`config.mk`:
```
export PLATFORM = ihp-sg13g2
export DESIGN_NAME = rom_loader
export DESIGN_NICKNAME = d
export VERILOG_FILES = /design/src/rtl/rom_loader.sv
export SDC_FILE = /design/constraint.sdc
export NUM_CORES = 1
export LEC_CHECK = 0
export BUFFER_PORTS_ARGS = -buffer_cell sg13g2_buf_2
export CAP_MARGIN = 20
export CORE_MARGIN = 24
export CORE_UTILIZATION = 64
export DETAILED_ROUTE_END_ITERATION = 16
export HOLD_SLACK_MARGIN = 0.1
export PLACE_DENSITY = 0.88
export RECOVER_POWER = 100
export REMOVE_ABC_BUFFERS = 1
export SLEW_MARGIN = 20
export SYNTH_ARGS = -nofsm -noshare
export SYNTH_HDL_FRONTEND = slang
export SYNTH_SLANG_ARGS = --single-unit
```
`constraint.sdc`:
```
create_clock -name clk -period 6.15 [get_ports clk]
set_clock_uncertainty 0.15 [all_clocks]
set_input_delay 1.23 -clock clk [delete_from_list [all_inputs] [get_ports clk]]
set_output_delay 1.23 -clock clk [all_outputs]
set_load 0.005 [all_outputs]
```
`src/rtl/rom_loader.sv`:
```
// Streams a length-prefixed, checksummed byte image into a word-wide ROM write port,
// holding the core while the load is in progress.
module rom_loader #(
  parameter int unsigned ROM_ADDR_WIDTH = 12,
  parameter int unsigned TIMEOUT        = 1000000
) (
  input  logic        clk,
  input  logic        rst,
  input  logic        start_i,
  input  logic        byte_valid_i,
  input  logic [7:0]  byte_data_i,
  output logic        byte_ready_o,
  output logic        wr_en_o,
  output logic [31:0] wr_addr_o,
  output logic [31:0] wr_data_o,
  output logic        cpu_hold_o,
  output logic        busy_o,
  output logic        done_o,
  output logic        err_o
);

  localparam int unsigned MaxWords = 1 << (ROM_ADDR_WIDTH - 2);
  localparam logic [31:0] TmoLast  = 32'(TIMEOUT - 1);

  typedef enum logic [2:0] {StIdle, StLen0, StLen1, StData, StCsum} state_e;

  state_e      state_q, state_d;
  logic [15:0] len_q, len_d;
  logic [1:0]  byte_cnt_q, byte_cnt_d;
  logic [15:0] word_idx_q, word_idx_d;
  logic [23:0] word_q, word_d;
  logic [7:0]  csum_q, csum_d;
  logic [31:0] tmo_q, tmo_d;
  logic        err_q, err_d;
  logic        done_q, done_d;
  logic        wr_en_q, wr_en_d;
  logic [31:0] wr_addr_q, wr_addr_d;
  logic [31:0] wr_data_q, wr_data_d;

  logic        busy;
  logic        accept;
  logic [15:0] new_len;

  assign busy    = (state_q != StIdle);
  assign accept  = byte_valid_i && busy;
  assign new_len = {byte_data_i, len_q[7:0]};

  always_comb begin
    state_d    = state_q;
    len_d      = len_q;
    byte_cnt_d = byte_cnt_q;
    word_idx_d = word_idx_q;
    word_d     = word_q;
    csum_d     = csum_q;
    tmo_d      = tmo_q;
    err_d      = err_q;
    done_d     = 1'b0;
    wr_en_d    = 1'b0;
    wr_addr_d  = wr_addr_q;
    wr_data_d  = wr_data_q;

    case (state_q)
      StIdle: begin
        if (start_i) begin
          state_d    = StLen0;
          len_d      = '0;
          byte_cnt_d = '0;
          word_idx_d = '0;
          word_d     = '0;
          csum_d     = '0;
          tmo_d      = '0;
          err_d      = 1'b0;
        end
      end
      StLen0: begin
        if (accept) begin
          len_d[7:0] = byte_data_i;
          state_d    = StLen1;
        end
      end
      StLen1: begin
        if (accept) begin
          len_d = new_len;
          if (new_len == 16'd0 || 32'(new_len) > MaxWords) begin
            err_d   = 1'b1;
            state_d = StIdle;
          end else begin
            state_d = StData;
          end
        end
      end
      StData: begin
        if (accept) begin
          csum_d     = csum_q + byte_data_i;
          byte_cnt_d = byte_cnt_q + 2'd1;
          word_d     = {byte_data_i, word_q[23:8]};
          if (byte_cnt_q == 2'd3) begin
            // Write is registered, so it lands the cycle after the 4th byte, even into CSUM.
            wr_en_d    = 1'b1;
            wr_addr_d  = {14'd0, word_idx_q, 2'b00};
            wr_data_d  = {byte_data_i, word_q};
            word_idx_d = word_idx_q + 16'd1;
            if (word_idx_q + 16'd1 == len_q) begin
              state_d = StCsum;
            end
          end
        end
      end
      StCsum: begin
        if (accept) begin
          if (byte_data_i == csum_q) begin
            done_d = 1'b1;
          end else begin
            err_d = 1'b1;
          end
          state_d = StIdle;
        end
      end
      default: state_d = StIdle;
    endcase

    // An accepted byte always beats a timeout expiring in the same cycle.
    if (busy) begin
      if (accept) begin
        tmo_d = '0;
      end else if (tmo_q == TmoLast) begin
        tmo_d   = '0;
        err_d   = 1'b1;
        state_d = StIdle;
      end else begin
        tmo_d = tmo_q + 32'd1;
      end
    end
  end

  always_ff @(posedge clk) begin
    if (rst) begin
      state_q    <= StIdle;
      len_q      <= '0;
      byte_cnt_q <= '0;
      word_idx_q <= '0;
      word_q     <= '0;
      csum_q     <= '0;
      tmo_q      <= '0;
      err_q      <= 1'b0;
      done_q     <= 1'b0;
      wr_en_q    <= 1'b0;
      wr_addr_q  <= '0;
      wr_data_q  <= '0;
    end else begin
      state_q    <= state_d;
      len_q      <= len_d;
      byte_cnt_q <= byte_cnt_d;
      word_idx_q <= word_idx_d;
      word_q     <= word_d;
      csum_q     <= csum_d;
      tmo_q      <= tmo_d;
      err_q      <= err_d;
      done_q     <= done_d;
      wr_en_q    <= wr_en_d;
      wr_addr_q  <= wr_addr_d;
      wr_data_q  <= wr_data_d;
    end
  end

  assign byte_ready_o = busy;
  assign busy_o       = busy;
  assign cpu_hold_o   = busy;
  assign done_o       = done_q;
  assign err_o        = err_q;
  assign wr_en_o      = wr_en_q;
  assign wr_addr_o    = wr_addr_q;
  assign wr_data_o    = wr_data_q;

endmodule
```
==> metrics.md <==
| Metric | Value |
|---|---|
| Clock root buffer | buf_8 |
| Syn Area/Cell | 15.3 µm² |
| Run status | complete, but fails checks |
| Overall power | 2.56 mW |
| Share of the synthesized area in the top cell type | 50.6% |
| Placed cells | 1154 |
| Critical Path Source Type | input pin |
| Fin crit share | 49.0% |
| Remaining DRCs | 0 |
| Worst hold endpoint | byte_cnt_q[1]$_SDFFE_PP0P_ |
| Ys Warns | 1 |
| Fin crit period | 3010 ps |
| Pin count of the biggest net entering global routing | 17 |
| Hold_buf cts | 0 |
| Ranking of synthesized cells by area | dfrbpq_1 51%, nand2_1 7.8%, a21oi_1 6.8%, buf_1 5.2%, nor2_1 4.4% |
| Distinct cells, synth | 32 |
| Most frequent cell after synthesis | nand2_1 |
| Post-Syn Area | 14700 µm² |
| Vias per cell | 6.03 |
| Clock Pin Slew Worst Setup and Hold Paths | 30 ps |
| Worst skew pair latency | 370 ps |
| Initial Utilization | 66.0% |
| Sequential cell area | 7450 µm² |
| CTS resizes | 0 |
| Worst IR drop on VDD | 4.20 mV |
| Drt first pass iters | 4 |
| Iter 0 DRT Violations | 601 |
| Most frequent cells after synthesis | 159 x nand2_1, 152 x dfrbpq_1, 110 x a21oi_1 |
| Buffers plus inverters on the worst setup path | 2 |
| Post-synthesis sequential area ratio | 50.6% |
| Max cap viols | 0 |
| Failing checks | fanout limit |
| Total core area | 22300 µm² |
| CP Capture Type | register |
| Path type of the worst min-delay path | register to register |
| R2R Setup Slk | 3700 ps |
| Die width | 200 µm |
| Synth-to-Final Area Change | 19.6% |
| Worst r2r src | word_idx_q[2]$_SDFFE_PP0P_ |
| ANT cells | 0 |
| WHS Path Cells | 2 |
| Leak | 396 nW |
| Wire length per cell | 24.4 µm |
| Layout cell share with drive strength beyond 1 | 4.79% |
| Fin nets | 1217 |
| Port bufs | 65 |
| GPL Wtd Cong | 0.521 |
| Worst path depth | 10 |
| CP peak stage delay | 510 ps |
| Slew HR | 76.7% |
| Total die area | 39800 µm² |
| H-tree levels | 5 |
| Site row count | 39 |
| R2R depth | 8 |
| Max Fclk | 332 MHz |
| Vias in the first global route | 7228 |
| Cell family with most CP delay | simple AND/OR/NAND/NOR gates |
| Drt total wl | 29.5 mm |
| GRT Util Overall | 9.96% |
| CTS Sinks | 152 |
| Top cell by count, worst path | buf_1 |
| Multi-input logic area | 6230 µm² |
| Worst EP required | 6240 ps |
| Via Count | 7307 |
| Crit path launch | byte_data_i[2] |
| Hpwl dp | 20.7 mm |
| Syn Inst Count | 963 |
| Non-Filler Instances | 1211 |
| Tap cells | 0 |
| Fillers | 922 |
| Post-synth top flop | dfrbpq_1 |
| Worst Tran Pin Value | 584 ps |
| Largest area contributor in the netlist | dfrbpq_1 |
| CTS buffer count | 49 |
| Crit path kind | input pin to register |
| Post-route ant nets | 0 |
| HP Start | byte_cnt_q[1]$_SDFFE_PP0P_ |
| Boundary Pins | 82 |
| Critical path's slowest cell | nor4_1 |
| Fin. max-slew vios | 0 |
| GRT overflow | 0 |
| Post-CTS Setup Bufs | 0 |
| Final hold vios | 0 |
| CTS tree | built |
| Initial antenna violation count | 0 |
| CP max FO | 8 |
| Final Util | 78.9% |
| P per Cell Area | 145 nW/µm² |
| Unrepaired setup endpoints after global routing | false |
| Arr. time, crit path | 3100 ps |
| Setup_tns | 0 ps |
| DIE HEIGHT | 200 µm |
| Yosys reg bits | 152 |
| First-pass GRT wire length | 46.9 mm |
| Max-fanout violation count | 1 |
| Crit-path cells | buf_1 -> buf_1 -> or2_1 -> a221oi_1 -> nor4_1 -> o21ai_1 -> nand2_1 -> xnor2_1 -> mux2_1 -> a21oi_1 |
| Reg-to-reg endpoint | state_q[1]$_SDFF_PP0_ |
| Max Root-Sink Buffers | 3 |
| Final setup violation count | 0 |
-- through the flow --
stage               setup WS, ps  instance area [µm²]  hold slack, ps
finish                      3140                17600             137
global route                3020                17600             157
CTS                         3250                17700             136
detailed placement          2920                16200             129
global placement            3010                16200             133
floorplan                   2190                15100             114
-- report_power, final --
| part | switching [mW] | internal (mW) |
|---|---|---|
| clock | 0.346 | 0.775 |
| combinational | 0.0661 | 0.0205 |
| sequential | 0.00304 | 1.35 |
-- cell usage in the layout (no fill, tap or decap), drive strengths merged, types with 6 or more instances in the layout --
| master | n |
|---|---|
| buf | 185 |
| nand2 | 159 |
| dfrbpq | 152 |
| tiehi | 152 |
| a21oi | 110 |
| nor2 | 90 |
| o21ai | 48 |
| a22oi | 39 |
| nand3 | 38 |
| inv | 34 |
| xnor2 | 25 |
| nor3 | 21 |
| nor4 | 21 |
| and2 | 17 |
| nand4 | 17 |
| xor2 | 16 |
| tielo | 16 |
| nand2b | 11 |
| or2 | 9 |
| nor2b | 9 |
| a21o | 8 |
| or3 | 6 |
| and4 | 6 |
| a221oi | 6 |
-- routing by layer --
layer	vias up	GRT usage, %	routed length, µm	share of wire (%)
Metal1	3685	-	-	-
Metal2	3311	26.7	16000	54
Metal3	309	14.1	11800	40
Metal4	2	0.472	1750	5.9
Metal5	-	0	3	0.010
-- cells by family (layout without fill, tap and decap cells) --
logic type | count (synthesis) | in the layout | share of synthesized area (%)
and+or+nand+nor | 416 | 416 | 24.1
AOI/OAI and AO/OA | 211 | 211 | 13.9
DFF | 152 | 152 | 50.6
buffers and inverters | 137 | 219 | 6.70
xor gates and xnor gates | 41 | 41 | 4.05
muxes | 4 | 4 | 0.494
other | 2 | 168 | 0.0987
-- sequential cells by signal, indices dropped and copies added (netlist names) --
signal,flops
word_idx_q,16
len_q,16
word_q,24
state_q,3
wr_data_o,32
err_o,1
done_o,1
wr_en_o,1
csum_q,8
wr_addr_o,16
tmo_q,32
byte_cnt_q,2
-- final cells by class --
type | instances | area share, %
multi-input cells | 672 | 35.4
repair buffers | 136 | 5.69
tie cells | 168 | 6.93
clock inverters | 8 | 0.248
clock buffers | 49 | 8.55
flip-flops and latches | 152 | 42.3
inverters | 26 | 0.805
-- worst max-delay path by stage --
| stage | to |
|---|---|
| final | csum_q[5]$_SDFFE_PP0P_ |
| after global routing | csum_q[6]$_SDFFE_PP0P_ |
| after CTS | len_q[15]$_SDFFE_PP0P_ |
| after detailed placement | len_q[9]$_SDFFE_PP0P_ |
| after global placement | len_q[14]$_SDFFE_PP0P_ |
| after floorplan | word_idx_q[12]$_SDFFE_PP0P_ |
-- worst min-delay path: stages, from the launching register on --
cell and delay, ps:
dfrbpq_1 180, a21oi_1 40, nor3_1 30
No activity file was read; power rests on OpenSTA's default activity.
